File: src/rtl/frame_link_pkg.sv
// rtl/frame_link_pkg.sv - shared frame link state encodings, symbols and CRC constants
package frame_link_pkg;

  typedef enum logic [2:0] {
    ST_HUNT  = 3'd0,
    ST_PRE   = 3'd1,
    ST_SOF   = 3'd2,
    ST_DATA  = 3'd3,
    ST_CHECK = 3'd4
  } frame_state_t;

  localparam logic [15:0] SOP_SYM  = 16'h50FB;
  localparam logic [15:0] EOP_SYM  = 16'h50FD;
  localparam logic [15:0] PRE_WORD = 16'h5555;
  localparam logic [15:0] SOF_WORD = 16'hD555;

  localparam logic [1:0]  K_NONE   = 2'b00;
  localparam logic [1:0]  K_CTRL   = 2'b01;

  localparam logic [31:0] CRC_POLY = 32'h04C11DB7;
  localparam logic [31:0] CRC_INIT = 32'hFFFFFFFF;

endpackage

File: src/rtl/frame_rx_fsm_if.sv
// rtl/frame_rx_fsm_if.sv - receive word stream in, parsed data and frame status out
// Signals: RX_DATA/RX_K/RX_VLD (link side), DOUT/DOUT_VLD/DOUT_FIRST/DOUT_LAST,
//          CRC_OK/CRC_ERR/FRM_ERR, WORD_CNT, FRM_STATE (parser side).
// master: link source and status consumer; slave: the parser.
interface frame_rx_fsm_if;
  logic [15:0] RX_DATA;
  logic [1:0]  RX_K;
  logic        RX_VLD;
  logic [15:0] DOUT;
  logic        DOUT_VLD;
  logic        DOUT_FIRST;
  logic        DOUT_LAST;
  logic        CRC_OK;
  logic        CRC_ERR;
  logic        FRM_ERR;
  logic [10:0] WORD_CNT;
  logic [2:0]  FRM_STATE;

  modport master (
    output RX_DATA, RX_K, RX_VLD,
    input  DOUT, DOUT_VLD, DOUT_FIRST, DOUT_LAST, CRC_OK, CRC_ERR, FRM_ERR, WORD_CNT, FRM_STATE
  );

  modport slave (
    input  RX_DATA, RX_K, RX_VLD,
    output DOUT, DOUT_VLD, DOUT_FIRST, DOUT_LAST, CRC_OK, CRC_ERR, FRM_ERR, WORD_CNT, FRM_STATE
  );
endinterface

File: src/rtl/crc32_d16.sv
// rtl/crc32_d16.sv - combinational CRC-32 update, 16 data bits per step, MSB first
// Ports: i_crc (current CRC), i_data (16-bit word), o_crc (next CRC). No final inversion.
module crc32_d16
  import frame_link_pkg::*;
(
  input  logic [31:0] i_crc,
  input  logic [15:0] i_data,
  output logic [31:0] o_crc
);

  always_comb begin
    o_crc = i_crc;
    for (int i = 15; i >= 0; i--) begin
      if (o_crc[31] ^ i_data[i]) o_crc = {o_crc[30:0], 1'b0} ^ CRC_POLY;
      else                       o_crc = {o_crc[30:0], 1'b0};
    end
  end

endmodule

File: src/rtl/frame_rx_fsm.sv
// rtl/frame_rx_fsm.sv - receive-side frame parser: SOP hunt, preamble/SOF check, CRC strip and check
// Ports: CLK, RST_N (asynchronous active-low), bus (frame_rx_fsm_if.slave).
//        In: RX_DATA, RX_K, RX_VLD. Out (all registered): DOUT, DOUT_VLD, DOUT_FIRST, DOUT_LAST,
//        CRC_OK, CRC_ERR, FRM_ERR pulses, WORD_CNT of last completed frame, FRM_STATE.
module frame_rx_fsm
  import frame_link_pkg::*;
#(
  parameter int MAX_WORDS = 1024
) (
  input logic           CLK,
  input logic           RST_N,
  frame_rx_fsm_if.slave bus
);

  localparam logic [10:0] CNT_MAX = 11'(MAX_WORDS);
  localparam logic [10:0] CNT_SAT = 11'(MAX_WORDS + 1);

  frame_state_t r_state;
  logic [1:0]   r_pre_cnt;
  logic [1:0]   r_fill;       // words currently held in the d0/d1 delay line
  logic [15:0]  r_d0, r_d1;   // d0 newest; at EOP these are the received CRC words
  logic [15:0]  r_hold;       // last word pushed out of d1, waiting to learn if it is the final one
  logic [10:0]  r_cnt;        // data words pushed out of the delay line this frame
  logic [31:0]  r_crc;
  logic [15:0]  r_dout;
  logic         r_dout_vld, r_dout_first, r_dout_last;
  logic         r_crc_ok, r_crc_err, r_frm_err;
  logic [10:0]  r_word_cnt;

  logic [31:0]  w_crc_next;
  logic         w_is_data, w_is_sop, w_is_eop, w_crc_match;

  assign w_is_data   = (bus.RX_K == K_NONE);
  assign w_is_sop    = (bus.RX_K == K_CTRL) && (bus.RX_DATA == SOP_SYM);
  assign w_is_eop    = (bus.RX_K == K_CTRL) && (bus.RX_DATA == EOP_SYM);
  assign w_crc_match = (r_crc == {r_d1, r_d0});

  crc32_d16 u_crc (
    .i_crc  (r_crc),
    .i_data (r_d1),
    .o_crc  (w_crc_next)
  );

  always_ff @(posedge CLK or negedge RST_N) begin
    if (!RST_N) begin
      r_state      <= ST_HUNT;
      r_pre_cnt    <= 2'd0;
      r_fill       <= 2'd0;
      r_d0         <= 16'd0;
      r_d1         <= 16'd0;
      r_hold       <= 16'd0;
      r_cnt        <= 11'd0;
      r_crc        <= 32'd0;
      r_dout       <= 16'd0;
      r_dout_vld   <= 1'b0;
      r_dout_first <= 1'b0;
      r_dout_last  <= 1'b0;
      r_crc_ok     <= 1'b0;
      r_crc_err    <= 1'b0;
      r_frm_err    <= 1'b0;
      r_word_cnt   <= 11'd0;
    end else begin
      // Strobes and pulses are single-cycle; DOUT keeps its last value between strobes.
      r_dout_vld   <= 1'b0;
      r_dout_first <= 1'b0;
      r_dout_last  <= 1'b0;
      r_crc_ok     <= 1'b0;
      r_crc_err    <= 1'b0;
      r_frm_err    <= 1'b0;

      case (r_state)
        ST_CHECK: begin
          // Runs regardless of RX_VLD; a word arriving here is dropped.
          r_crc_ok   <= w_crc_match;
          r_crc_err  <= !w_crc_match;
          r_word_cnt <= r_cnt;
          r_state    <= ST_HUNT;
        end

        default: begin
          if (bus.RX_VLD) begin
            case (r_state)
              ST_HUNT: begin
                if (w_is_sop) begin
                  r_state   <= ST_PRE;
                  r_pre_cnt <= 2'd0;
                end
              end

              ST_PRE: begin
                if (w_is_data && bus.RX_DATA == PRE_WORD) begin
                  if (r_pre_cnt == 2'd2) r_state <= ST_SOF;
                  else                   r_pre_cnt <= r_pre_cnt + 2'd1;
                end else begin
                  r_frm_err <= 1'b1;
                  r_state   <= ST_HUNT;
                end
              end

              ST_SOF: begin
                if (w_is_data && bus.RX_DATA == SOF_WORD) begin
                  r_state <= ST_DATA;
                  r_crc   <= CRC_INIT;
                  r_fill  <= 2'd0;
                  r_cnt   <= 11'd0;
                end else begin
                  r_frm_err <= 1'b1;
                  r_state   <= ST_HUNT;
                end
              end

              ST_DATA: begin
                if (w_is_data) begin
                  r_d0 <= bus.RX_DATA;
                  r_d1 <= r_d0;
                  if (r_fill == 2'd2) begin
                    // d1 is now known to be payload: fold it, park it, and release the
                    // previously parked word (which is therefore not the last one).
                    r_crc  <= w_crc_next;
                    r_hold <= r_d1;
                    if (r_cnt != 11'd0) begin
                      r_dout       <= r_hold;
                      r_dout_vld   <= 1'b1;
                      r_dout_first <= (r_cnt == 11'd1);
                    end
                    if (r_cnt == CNT_MAX) begin
                      r_cnt     <= CNT_SAT;
                      r_frm_err <= 1'b1;
                      r_state   <= ST_HUNT;
                    end else begin
                      r_cnt <= r_cnt + 11'd1;
                    end
                  end else begin
                    r_fill <= r_fill + 2'd1;
                  end
                end else if (w_is_eop) begin
                  if (r_cnt == 11'd0) begin
                    r_frm_err <= 1'b1;
                    r_state   <= ST_HUNT;
                  end else begin
                    r_dout       <= r_hold;
                    r_dout_vld   <= 1'b1;
                    r_dout_first <= (r_cnt == 11'd1);
                    r_dout_last  <= 1'b1;
                    r_state      <= ST_CHECK;
                  end
                end else begin
                  r_frm_err <= 1'b1;
                  r_state   <= ST_HUNT;
                end
              end

              default: r_state <= ST_HUNT;
            endcase
          end
        end
      endcase
    end
  end

  assign bus.DOUT       = r_dout;
  assign bus.DOUT_VLD   = r_dout_vld;
  assign bus.DOUT_FIRST = r_dout_first;
  assign bus.DOUT_LAST  = r_dout_last;
  assign bus.CRC_OK     = r_crc_ok;
  assign bus.CRC_ERR    = r_crc_err;
  assign bus.FRM_ERR    = r_frm_err;
  assign bus.WORD_CNT   = r_word_cnt;
  assign bus.FRM_STATE  = r_state;

endmodule
File: src/flat_wrapper.sv
// flat-port wrapper written by rule: the top's interface ports become plain ports
module frame_rx_fsm_flat import frame_link_pkg::*;
#(
  parameter int MAX_WORDS = 1024
)
  (CLK, RST_N, bus_RX_DATA, bus_RX_K, bus_RX_VLD, bus_DOUT, bus_DOUT_VLD, bus_DOUT_FIRST, bus_DOUT_LAST, bus_CRC_OK, bus_CRC_ERR, bus_FRM_ERR, bus_WORD_CNT, bus_FRM_STATE);
  frame_rx_fsm_if bus_i ();
  input logic CLK;
  input logic RST_N;
  input wire logic [$bits(bus_i.RX_DATA)-1:0] bus_RX_DATA;
  input wire logic [$bits(bus_i.RX_K)-1:0] bus_RX_K;
  input wire logic [$bits(bus_i.RX_VLD)-1:0] bus_RX_VLD;
  output wire logic [$bits(bus_i.DOUT)-1:0] bus_DOUT;
  output wire logic [$bits(bus_i.DOUT_VLD)-1:0] bus_DOUT_VLD;
  output wire logic [$bits(bus_i.DOUT_FIRST)-1:0] bus_DOUT_FIRST;
  output wire logic [$bits(bus_i.DOUT_LAST)-1:0] bus_DOUT_LAST;
  output wire logic [$bits(bus_i.CRC_OK)-1:0] bus_CRC_OK;
  output wire logic [$bits(bus_i.CRC_ERR)-1:0] bus_CRC_ERR;
  output wire logic [$bits(bus_i.FRM_ERR)-1:0] bus_FRM_ERR;
  output wire logic [$bits(bus_i.WORD_CNT)-1:0] bus_WORD_CNT;
  output wire logic [$bits(bus_i.FRM_STATE)-1:0] bus_FRM_STATE;
  assign bus_i.RX_DATA = bus_RX_DATA;
  assign bus_i.RX_K = bus_RX_K;
  assign bus_i.RX_VLD = bus_RX_VLD;
  assign bus_DOUT = bus_i.DOUT;
  assign bus_DOUT_VLD = bus_i.DOUT_VLD;
  assign bus_DOUT_FIRST = bus_i.DOUT_FIRST;
  assign bus_DOUT_LAST = bus_i.DOUT_LAST;
  assign bus_CRC_OK = bus_i.CRC_OK;
  assign bus_CRC_ERR = bus_i.CRC_ERR;
  assign bus_FRM_ERR = bus_i.FRM_ERR;
  assign bus_WORD_CNT = bus_i.WORD_CNT;
  assign bus_FRM_STATE = bus_i.FRM_STATE;
  frame_rx_fsm #(.MAX_WORDS(MAX_WORDS)) u_core (.CLK(CLK), .RST_N(RST_N), .bus(bus_i));
endmodule
File: config.mk
export PLATFORM = ihp-sg13g2
export DESIGN_NAME = frame_rx_fsm_flat
export DESIGN_NICKNAME = d
export VERILOG_FILES = /design/src/rtl/frame_link_pkg.sv /design/src/rtl/frame_rx_fsm_if.sv /design/src/rtl/crc32_d16.sv /design/src/rtl/frame_rx_fsm.sv /design/src/flat_wrapper.sv
export SDC_FILE = /design/constraint.sdc
export NUM_CORES = 1
export LEC_CHECK = 0
export BUFFER_PORTS_ARGS = -buffer_cell sg13g2_buf_4
export CORE_MARGIN = 20
export CORE_UTILIZATION = 55
export CTS_CLUSTER_DIAMETER = 80
export DETAILED_ROUTE_END_ITERATION = 10
export GPL_ROUTABILITY_DRIVEN = 0
export PLACE_DENSITY = 0.81
export SETUP_SLACK_MARGIN = 0.05
export SYNTH_ARGS = -nofsm -noshare
export SYNTH_HDL_FRONTEND = slang
export SYNTH_SLANG_ARGS = --single-unit
File: constraint.sdc
create_clock -name CLK -period 5.1 [get_ports CLK]
set_input_delay 0.765 -clock CLK [delete_from_list [all_inputs] [get_ports CLK]]
set_output_delay 0.765 -clock CLK [all_outputs]
set_load 0.01 [all_outputs]
# Word level (Yosys, flattened, before mapping)
# Index checks and enable logic that the tools add are counted.
# totals
ff_bits	131
out_inout_bits	36
# op_classes
reduce_logical	20
n_bitwise	33
n_addsub	3
n_mux	82
eq_ne	28
# ops
op	count
2-to-1 mux 27 bit	16
inverter 14 bit	16
2-to-1 mux 32 bit	3
2-to-1 mux 16 bit	5
case mux 32 bit (2 select lines)	1
== test 16 x 15 -> 1 bit (second input constant)	3
2-to-1 mux 11 bit	4
== test 32 bit	1
2-to-1 mux 1 bit	31
2-to-1 mux 3 bit	10
case mux 11 bit (2 select lines)	1
AND reduction 6 bit	3
== test 16 bit (second input constant)	1
XOR 1 bit	16
2-to-1 mux 2 bit	7
inequality test 2 x 1 -> 1 bit (second input constant)	6
inequality test 4 bit (second input constant)	3
case mux 3 bit (4 select lines)	1
adder 11 x 1 -> 11 bit (second input constant)	1
== test 11 x 1 -> 1 bit (second input constant)	1
== test 11 bit (second input constant)	1
logical NOT 11 bit	1
nonzero test 11 bit	1
AND reduction 5 bit	2
other kinds (18)	31

# Longest topological paths before layout
# Gate-level depths: netlist (run 1).
# depth
ltp_word	35
mapped_depth	11
ltp_nobuf	8

# Hierarchy
# A second synthesis (run 1) with hierarchy kept.
# unflattened
cells_unflattened	683
hier_area_um2	13004.3
# modules_own_cells
mod	area_per_inst_um2	instances	cells_per_inst
frame_rx_fsm	10923.1	1	539
crc32_d16	2081.1	1	144

# Worst setup path after synthesis (run 1)
# Ideal clock, no wire load.
# synth_timing
path_type	input to register
startpoint	input bus_RX_DATA[0]
endpoint	register u_core.r_dout[10] (netlist: u_core.bus.DOUT[10])
stages	9
t_required_ns	4.982
path_buffers	2
arrival_time_ns	1.979
path_slack_ns	3.003
path_cell_list	inv_1 -> nor4_1 -> nand3_1 -> or2_1 -> a21oi_1 -> nand2b_1 -> buf_1 -> buf_1 -> mux2_1
# synth_via
elab_chain_len	4
# synth_rtl
element	line_no	source
start: declaration	flat_wrapper.sv:10	input wire logic [$bits(bus_i.RX_DATA)-1:0] bus_RX_DATA;
== test 16 x 15 -> 1 bit	frame_rx_fsm.sv:35	assign w_is_eop = (bus.RX_K == K_CTRL) && (bus.RX_DATA == EOP_SYM);
logical AND 1 bit	frame_rx_fsm.sv:35	
nonzero test 2 bit (no source line)	n/a	
AND reduction 7 bit (no source line)	n/a	
end signal: assignment	frame_rx_fsm.sv:122	r_dout <= r_hold;
end signal: assignment	frame_rx_fsm.sv:141	r_dout <= r_hold;
end: declaration	frame_rx_fsm.sv:25	logic [15:0] r_dout;
# Every way passes these cells.
# A chain may end at the register's enable or synchronous reset.

# Worst setup path in the final report (run 1)
# layout_timing
startpoint	register u_core.r_d1[15]
endpoint	register u_core.r_crc[12]
# layout_via
elab_chain_len	22
word_cells_on_any_way	31
cone_classes	mux (18); bitwise (13)
# layout_rtl
element	line_no	source
start: declaration	frame_rx_fsm.sv:21	logic [15:0] r_d0, r_d1;
start signal: assignment	frame_rx_fsm.sv:115	r_d1 <= r_d0;
XOR 1 bit (*)	crc32_d16.sv:14	if (o_crc[31] ^ i_data[i]) o_crc = {o_crc[30:0], 1'b0} ^ CRC_POLY;
2-to-1 mux 27 bit (*)	crc32_d16.sv:14	
inverter 14 bit (no source line)	n/a	
2-to-1 mux 27 bit (3 in a row)	crc32_d16.sv:14	
inverter 14 bit (no source line)	n/a	
2-to-1 mux 27 bit	crc32_d16.sv:14	
XOR 1 bit	crc32_d16.sv:14	
2-to-1 mux 27 bit	crc32_d16.sv:14	
[4 not listed]	n/a	
2-to-1 mux 27 bit	crc32_d16.sv:14	
inverter 14 bit (no source line)	n/a	
2-to-1 mux 27 bit	crc32_d16.sv:14	
inverter 14 bit (no source line)	n/a	
2-to-1 mux 27 bit (*)	crc32_d16.sv:14	
2-to-1 mux 32 bit (*)	frame_rx_fsm.sv:116	if (r_fill == 2'd2) begin
2-to-1 mux 32 bit (*)	frame_rx_fsm.sv:113	if (w_is_data) begin
case mux 32 bit (2 select lines) (*)	frame_rx_fsm.sv:82	case (r_state)
end signal: assignment	frame_rx_fsm.sv:119	r_crc <= w_crc_next;
end: declaration	frame_rx_fsm.sv:24	logic [31:0] r_crc;
# Every way passes the cells marked *; elsewhere a longest branch is shown, timed or not. The select of a mux whose other input is x is not followed.

==> results of run 1 <==
## report_power, final
group          internal [µW]  switching, µW
Combinational           37.0           51.4
Sequential              1380           4.90
Clock                    930            377
## flip-flops by register name, indices dropped and copies added, names as in the netlist
name and count:
u_core.r_pre_cnt 2, u_core.bus.FRM_ERR 1, u_core.r_d0 16, u_core.r_fill 2, u_core.bus.DOUT 16, u_core.bus.CRC_ERR 1
u_core.bus.DOUT_FIRST 1, u_core.bus.CRC_OK 1, u_core.bus.WORD_CNT 11, u_core.r_hold 16, u_core.bus.FRM_STATE 3, u_core.r_d1 16
u_core.r_crc 32, u_core.bus.DOUT_LAST 1, u_core.bus.DOUT_VLD 1, u_core.r_cnt 11
## through the flow
step | instances | hold WS [ns] | utilization | setup slack (ns)
floorplan | 673 | 0.282 | - | 3.00
global placement | 748 | 0.296 | 0.615 | 2.60
detailed placement | 748 | 0.299 | 0.615 | 2.53
CTS | 800 | 0.306 | 0.682 | 2.42
global route | 800 | 0.317 | 0.682 | 2.26
finish | 800 | 0.301 | 0.682 | 2.34
## routing by layer
metal	track usage	vias to the layer above	share of wire
Metal5	0	-	0.0021
Metal3	0.142	240	0.43
Metal4	0.00169	5	0.054
Metal1	-	2661	-
Metal2	0.239	2587	0.52
## kinds of logic (layout without fill, tap and decap cells)
family                    count (synthesis)  in the layout
xor gates and xnor gates                167            167
and+or+nand+nor                         158            158
DFF                                     131            131
muxes                                    79             79
buffers and inverters                    70            197
AOI/OAI and AO/OA                        68             68
## synthesized netlist by cell type, drive strengths merged
library cell	instances
a21o	7
a21oi	8
a221oi	1
a22oi	29
and2	6
and3	4
and4	3
buf	30
dfrbpq	131
inv	40
mux2	79
nand2	14
nand2b	10
nand3	20
nand3b	4
nand4	16
nor2	37
nor2b	5
nor3	21
nor4	11
o21ai	23
or2	5
or3	2
xnor2	146
xor2	21
## final cells by class
class | count | area [µm²]
repair buffers | 105 | 1170
clock buffers | 49 | 1500
clock inverters | 3 | 16.3
multi-input cells | 472 | 6030
fillers | 988 | 7150
inverters | 40 | 218
flip-flops and latches | 131 | 6420
## worst max path at each step
stage | slack (ns) | from | cells after the start | endpoint
floorplan | 3.00 | bus_RX_DATA[0] | 9 | u_core.bus.DOUT[10]
global placement | 2.60 | bus_RX_VLD | 8 | u_core.r_d1[15]
detailed placement | 2.53 | bus_RX_DATA[0] | 10 | u_core.r_cnt[10]
CTS | 2.42 | u_core.r_d1[15] | 10 | u_core.r_crc[12]
global route | 2.26 | u_core.r_d1[15] | 10 | u_core.r_crc[12]
finish | 2.34 | u_core.r_d1[15] | 10 | u_core.r_crc[12]
==> out/metrics.cfg, run 1 <==
[route]
wirelength_metal2_um=13200
wl_metal4_um=1390
first_pass_iters=4
routed_wl_um=25500
dr_total_vias=5493
drtIter0Drc=460
metal3WireLength_um=10900
drc=0
post_drt_wl_per_cell_um=31.9
drtAntennaViolNets=0
vias_per_cell=6.87

[worst_setup_path]
slowest_delay_ns=0.49
endpoint_kind=flop
required_ns=5.35
r2r-end=u_core.r_crc[12]
cp_top_family=XOR/XNOR gates
critPathArrivalTime_ns=3.01
cp_max_fo=8
crit_slowest_cell=xor2_1
worstSetupPathType=flop to flop
r2r_slack_ns=2.34
start_kind=flop
r2r_cells=10
crit_buf_inv=2
r2r-start=u_core.r_d1[15]
critical_path.cell_chain=xnor2_1 > buf_1 > xor2_1 > xnor2_1 > xor2_1 > buf_1 > nor2_1 > o21ai_1 > and4_1 > and4_1

[global_routing]
grt_use_total=0.0930
grt-ovfl-total=0
antenna_found_initial=0
grt_start_max_net_pins=17
grt_pass1_vias=5520
grt_pass1_wl_um=39200

[timing]
fin_crit_ns=2.76
grt_setup_unrepaired=false
worstMarginPinSlew_ns=0.531
drv_fanout=1
final_max_slew_viol_count=0
fin_skew_ns=0.0185
setup_violations=0
tns_ns=0
finalCritPeriodShare=0.541
maxSlewHeadroom=0.788
fmax_mhz=362
hold_viol=0

[yosys]
ys_ff_latch=131
synth_xor_area_frac=0.188
netlist_area_um2=12900
synth_compound_area_frac=0.0543
netlist_top_cells_area=dfrbpq_1 50%, xnor2_1 16%, mux2_1 11%
ys_warn_count=1
ys_seq_area_frac=0.498
synth_comb_area_leader=XOR/XNOR gates
synth_cell_type_count=28
synthSimpleGateAreaFrac=0.114
synth.top_cell.area_share=0.498
netlist_instances=673
synth_mux_area_frac=0.112
netlist.top_cell.by_area=dfrbpq_1
synth.avg_cell_area_um2=19.1
syn_nets=694

[run_status]
status=complete, but fails checks
failed_checks=fanout limit

[worst_hold_path]
hold_depth=1
hold_class=flop to flop
min_to=u_core.r_crc[25]
hp-start=u_core.r_crc[25]

[place]
placed_area_um2=13800
placement.io_buffers=56
hpwlAfterDp_um=19100

[die]
die_w_um=193
taps=0
std_cell_rows=39
dieArea_um2=37300
start_util=0.572
ios=57
die_h_um=193
core_area_um2=22500

[clocking]
clkLatencyLatePin_ns=0.37
cts_num_sinks=131
cts_max_path_buffers=3
clk_pin_slew_ns=0.02
cts_max_level=5
cts_resized=0
cts_tree=done
cts_setup_buffers=0
cts_inserted_buffers=49
cts_root_buffer=buf_8
cts_hold_buf=0

[pwr]
peakVddDrop_mv=2.64
power.density_nw_per_um2=181
finalPower_uw=2780
leakage_uw=0.573

[cells_and_area]
final_cell_mix=146 x xnor2_1, 131 x dfrbpq_1, 77 x mux2_1
drive_gt1_frac=0.136
diodes=0
fin_area_um2=15300
final_common_cell=xnor2_1
syn_to_final_growth_pct=19.2
final_nets=820

[job]
drv_cap=0

Power figures use the tool's default switching activity.
==> inputs of run 2 (changes only) <==
==> constraint.sdc (replaced) <==
create_clock -name CLK -period 2.6 [get_ports CLK]
set_input_delay 0.39 -clock CLK [delete_from_list [all_inputs] [get_ports CLK]]
set_output_delay 0.39 -clock CLK [all_outputs]
set_load 0.01 [all_outputs]
==> out/metrics.cfg, run 2 (synthesis results as in run 1) <==
[die]
start_util=0.572  ; unchanged
dieArea_um2=37300  ; unchanged
std_cell_rows=39  ; unchanged
taps=0  ; unchanged
die_h_um=193  ; unchanged
die_w_um=193  ; unchanged
ios=57  ; unchanged
core_area_um2=22500  ; unchanged

[worst_hold_path]
hp-start=bus_RX_VLD
hold_class=primary input to flop
min_to=u_core.bus.FRM_ERR
hold_depth=2  ; +1

[clocking]
cts_setup_buffers=0  ; unchanged
clk_pin_slew_ns=0.03  ; about the same
cts_tree=done
cts_num_sinks=131  ; unchanged
cts_root_buffer=buf_8
cts_max_path_buffers=3  ; unchanged
cts_inserted_buffers=49  ; unchanged
cts_hold_buf=0  ; unchanged
clkLatencyLatePin_ns=0.37  ; about the same
cts_resized=0  ; unchanged
cts_max_level=5  ; unchanged

[timing]
tns_ns=0  ; unchanged
fin_skew_ns=0.0130  ; -0.00545 ns
fin_crit_ns=2.31  ; -0.450 ns
final_max_slew_viol_count=0  ; unchanged
worstMarginPinSlew_ns=0.503  ; -0.0286 ns
hold_viol=0  ; unchanged
drv_fanout=1  ; unchanged
grt_setup_unrepaired=false
maxSlewHeadroom=0.800  ; +0.0114
finalCritPeriodShare=0.888  ; +0.347
setup_violations=0  ; unchanged
fmax_mhz=433  ; +20%

[place]
hpwlAfterDp_um=19400  ; +1.4%
placement.io_buffers=56  ; unchanged

[global_routing]
grt_busiest_layer=Metal2
grtUsagemetal3=0.137  ; -0.00488
grt_pass1_wl_um=39400  ; +0.51%
metal2_usage=0.245  ; +0.00653
grt_pass1_vias=5462  ; -1.1%
metal4_usage=0.00327  ; +0.00157
grt_start_max_net_pins=17  ; unchanged
antenna_found_initial=0  ; unchanged
grt_use_total=0.0934  ; +0.000398
grt-ovfl-total=0  ; unchanged

[worst_setup_path]
worstSetupPathType=flop to flop
slowest_delay_ns=0.42  ; -0.07 ns
endpoint_kind=flop
crit_buf_inv=0  ; -2
r2r_slack_ns=0.29  ; -2.05 ns
start_kind=flop
critPathArrivalTime_ns=2.54  ; -0.47 ns
cp_max_fo=8  ; unchanged
r2r-start=u_core.r_d1[15]
cp_top_family=XOR/XNOR gates
crit_slowest_cell=xnor2_1
worst_path_most_repeated_cell=xnor2_1
critical_path.cell_chain=xnor2_1 > xnor2_1 > xnor2_1 > a21oi_1 > nor2_1 > xnor2_1 > xnor2_1 > a221oi_1
r2r_cells=8  ; -2
required_ns=2.83  ; -2.52 ns
r2r-end=u_core.r_crc[26]

[cells_and_area]
final_cell_mix=146 x xnor2_1, 131 x dfrbpq_1, 77 x mux2_1
diodes=0  ; unchanged
final_common_cell=xnor2_1
final_nets=835  ; +1.8%
largest_register_ffs=32  ; unchanged
drive_gt1_frac=0.136  ; about the same
syn_to_final_growth_pct=20.1
fin_util=0.687  ; +0.00524
max_flop_register=u_core.r_crc
fillers=968  ; -2.0%

[route]
post_drt_wl_per_cell_um=31.5  ; -1.3%
drtIter0Drc=383  ; -17%
drc=0  ; unchanged
first_pass_iters=4  ; unchanged
vias_per_cell=6.63  ; -3.5%
dr_total_vias=5401  ; -1.7%
drtAntennaViolNets=0  ; unchanged
routed_wl_um=25700  ; +0.53%

[pwr]
peakVddDrop_mv=3.63  ; +38%
leakage_uw=0.569  ; -0.77%
power.density_nw_per_um2=352  ; +95%

[run_status]
failed_checks=fanout limit
status=complete, but fails checks

[job]
drv_cap=0  ; unchanged

[run 2: changes by cell type in the layout (fill, tap and decap cells not counted), sizes merged]
cell and change:
buf +15
[run 2: routing by layer]
metal | wire length (µm) | part of all wire
Metal5 | 0 | 0
Metal4 | 1060 | 0.041
Metal3 | 10800 | 0.42
Metal2 | 13800 | 0.54
[run 2: how the worst max path moves through the flow]
stage / startpoint / to / slack [ns] / cells after the start
3_5_place_dp: u_core.r_d1[6] / u_core.r_crc[26] / 0.34 / 8
3_3_place_gp: u_core.r_d1[6] / u_core.r_crc[26] / 0.42 / 8
6_report: u_core.r_d1[15] / u_core.r_crc[26] / 0.29 / 8
2_1_floorplan: u_core.r_d1[14] / u_core.r_crc[12] / 0.61 / 8
4_1_cts: u_core.r_d1[6] / u_core.r_crc[26] / 0.30 / 8
5_1_grt: u_core.r_d1[6] / u_core.r_crc[4] / 0.07 / 8
[run 2: layout make-up]
type / count / area, µm² / area share
Sequential cell: 131 / 6420 / 0.415
Multi-Input combinational cell: 472 / 6030 / 0.390
Clock buffer: 49 / 1500 / 0.0972
Timing Repair Buffer: 120 / 1290 / 0.0832
Inverter: 40 / 218 / 0.0141
Clock inverter: 3 / 16.3 / 0.00106
[run 2: stage by stage]
step           std cells  hold WS, ns  worst slack (ns)  power [µW]  area [µm²]
6_report             815        0.194             0.291        5450       15500
5_1_grt              815        0.133            0.0694        5580       15500
4_1_cts              815        0.188             0.297        5450       15500
3_5_place_dp         763        0.298             0.339        2900       13900
3_3_place_gp         763        0.296             0.422        2890       13900
2_1_floorplan        673        0.282             0.606        2810       12900
[run 2: worst register-to-register path: cells and delay by family (launching register included)]
family           cells  stage delay, ns
XOR/XNOR             5            1.36
AO/OA/AOI/OAI        2            0.26
AND/OR/NAND/NOR      1            0.35
flip-flops           1            0.21
[run 2: power by group]
group,internal [µW],switching (µW)
Combinational,72.7,98.8
Clock,1820,740
Sequential,2700,13.4
Total,4590,852
==> inputs of run 3 (changes only) <==
--- a/config.mk
+++ b/config.mk
@@ -7,11 +7,11 @@
 export LEC_CHECK = 0
 export BUFFER_PORTS_ARGS = -buffer_cell sg13g2_buf_4
 export CORE_MARGIN = 20
-export CORE_UTILIZATION = 55
+export CORE_UTILIZATION = 35
 export CTS_CLUSTER_DIAMETER = 80
 export DETAILED_ROUTE_END_ITERATION = 10
 export GPL_ROUTABILITY_DRIVEN = 0
-export PLACE_DENSITY = 0.81
+export PLACE_DENSITY = 0.57
 export SETUP_SLACK_MARGIN = 0.05
 export SYNTH_ARGS = -nofsm -noshare
 export SYNTH_HDL_FRONTEND = slang
==> out/metrics.cfg, run 3 (synthesis results as in run 1) <==
[timing]
fin_skew_ns=0.0118  ; -0.00119 ns
worstMarginPinSlew_ns=0.486  ; -0.0164 ns
tns_ns=0  ; unchanged
drv_fanout=1  ; unchanged
grt_setup_unrepaired=false
maxSlewHeadroom=0.806  ; +0.00653
worst_slack_ns=0.268  ; -0.0236 ns
finalCritPeriodShare=0.897  ; +0.00906
final_max_slew_viol_count=0  ; unchanged
fmax_mhz=429  ; -1.0%
hold_viol=0  ; unchanged
setup_violations=0  ; unchanged
fin_crit_ns=2.33  ; +0.0236 ns

[global_routing]
grt_pass1_vias=5689  ; +4.2%
antenna_found_initial=0  ; unchanged
grt_start_max_net_pins=17  ; unchanged
grt_use_total=0.0661  ; -0.0272
grt_pass1_wl_um=40700  ; +3.5%
grt-ovfl-total=0  ; unchanged

[clocking]
clkLatencyLatePin_ns=0.37  ; about the same
cts_hold_buf=0  ; unchanged
cts_max_path_buffers=3  ; unchanged
cts_setup_buffers=0  ; unchanged
cts_max_level=5  ; unchanged
cts_resized=0  ; unchanged
clk_pin_slew_ns=0.03  ; about the same
cts_root_buffer=buf_8
cts_tree=done
cts_inserted_buffers=49  ; unchanged
cts_num_sinks=131  ; unchanged

[die]
taps=0  ; unchanged
std_cell_rows=50  ; +28%
die_w_um=232  ; +20%
core_area_um2=36200  ; +61%
start_util=0.356  ; -0.217
ios=57  ; unchanged
die_h_um=232  ; +20%
dieArea_um2=53800  ; +44%

[cells_and_area]
final_common_cell=xnor2_1
syn_to_final_growth_pct=20.5
drive_gt1_frac=0.136  ; +0.000223
diodes=0  ; unchanged
final_nets=841  ; +0.72%
final_cell_mix=146 x xnor2_1, 131 x dfrbpq_1, 77 x mux2_1
largest_register_ffs=32  ; unchanged
max_flop_register=u_core.r_crc
fin_util=0.429  ; -0.259

[job]
drv_cap=0  ; unchanged

[pwr]
finalPower_uw=5440  ; -0.11%
peakVddDrop_mv=12.8  ; +250%
leakage_uw=1.41  ; +150%
power.density_nw_per_um2=351  ; -0.46%

[route]
drtIter0Drc=198  ; -48%
post_drt_wl_per_cell_um=31.9  ; +1.3%
metal3WireLength_um=12200  ; +13%
vias_per_cell=6.37  ; -3.9%
drc=0  ; unchanged
drtAntennaViolNets=0  ; unchanged
wirelength_metal2_um=13200  ; -4.4%
highest_layer=Metal4
first_pass_iters=4  ; unchanged
routed_wl_um=26200  ; +2.1%
dr_total_vias=5226  ; -3.2%
wl_metal4_um=772  ; -27%

[worst_setup_path]
r2r-start=u_core.r_d1[13]
r2r-end=u_core.r_crc[12]
crit_buf_inv=1  ; +1
crit_slowest_cell=xor2_1
cp.depth=9  ; +1
critPathArrivalTime_ns=2.58  ; +0.04 ns
cp_max_fo=6  ; -2
worstSetupPathType=flop to flop
r2r_slack_ns=0.27  ; -0.02 ns
start_kind=flop
endpoint_kind=flop
critical_path.cell_chain=xnor2_1 > xnor2_1 > xnor2_1 > xor2_1 > buf_1 > nor2_1 > o21ai_1 > and4_1 > and4_1
cp_top_family=XOR/XNOR gates
required_ns=2.85  ; +0.02 ns
slowest_delay_ns=0.37  ; -0.05 ns
r2r_cells=9  ; +1
worst_path_most_repeated_cell=xnor2_1

[place]
placement.io_buffers=56  ; unchanged
hpwlAfterDp_um=21000  ; +8.4%
dpl_worst_slack_ns=0.333  ; -0.00614 ns

[worst_hold_path]
hp-start=bus_RX_VLD
hold_depth=2  ; unchanged
hold_class=primary input to flop
min_to=u_core.bus.FRM_ERR

[run_status]
status=complete, but fails checks
failed_checks=fanout limit

run 3: changes by cell type in the layout (fill, tap and decap cells not counted):
| cell | before | now |
|---|---|---|
| buf_2 | 1 | 2 |
| buf_8 | 33 | 34 |
| buf_4 | 57 | 56 |
| buf_1 | 62 | 67 |
run 3: area by class of cell:
cell class / count / area [µm²]
clock buffers: 49 / 1500
clock inverters: 3 / 16.3
fillers: 2120 / 20700
inverters: 40 / 218
multi-input cells: 472 / 6030
flip-flops and latches: 131 / 6420
repair buffers: 126 / 1340
run 3: worst reg2reg max path, stage by stage (launching register included):
cell and delay (ns):
dfrbpq_1 0.20, xnor2_1 0.27, xnor2_1 0.32, xnor2_1 0.35, xor2_1 0.37, buf_1 0.20, nor2_1 0.07, o21ai_1 0.12
and4_1 0.18, and4_1 0.14
run 3: worst max-delay path by stage:
stage / start / end / slack (ns)
CTS: u_core.r_d1[13] / u_core.r_crc[12] / 0.29
floorplan: u_core.r_d1[14] / u_core.r_crc[12] / 0.61
detailed placement: u_core.r_d1[13] / u_core.r_crc[12] / 0.33
finish: u_core.r_d1[13] / u_core.r_crc[12] / 0.27
global placement: u_core.r_d1[13] / u_core.r_crc[12] / 0.46
global route: u_core.r_d1[11] / u_core.r_crc[12] / 0.07
run 3: through the flow:
step	instance area [µm²]	hold WS, ns	std cells
finish	15500	0.201	821
global route	15500	0.190	821
CTS	15500	0.198	821
detailed placement	14000	0.298	769
global placement	14000	0.297	769
floorplan	12900	0.282	673
run 3: power breakdown:
part	switching (µW)	internal, µW	total (µW)
registers	9.20	2700	2710
logic	101	73.0	175
clock network	734	1820	2560
run 3: layer usage:
layer | vias to the layer above | global-route usage
Metal3 | 113 | 0.113
Metal4 | 0 | 0.000647
Metal5 | - | 0
Metal1 | 2702 | -
Metal2 | 2411 | 0.155
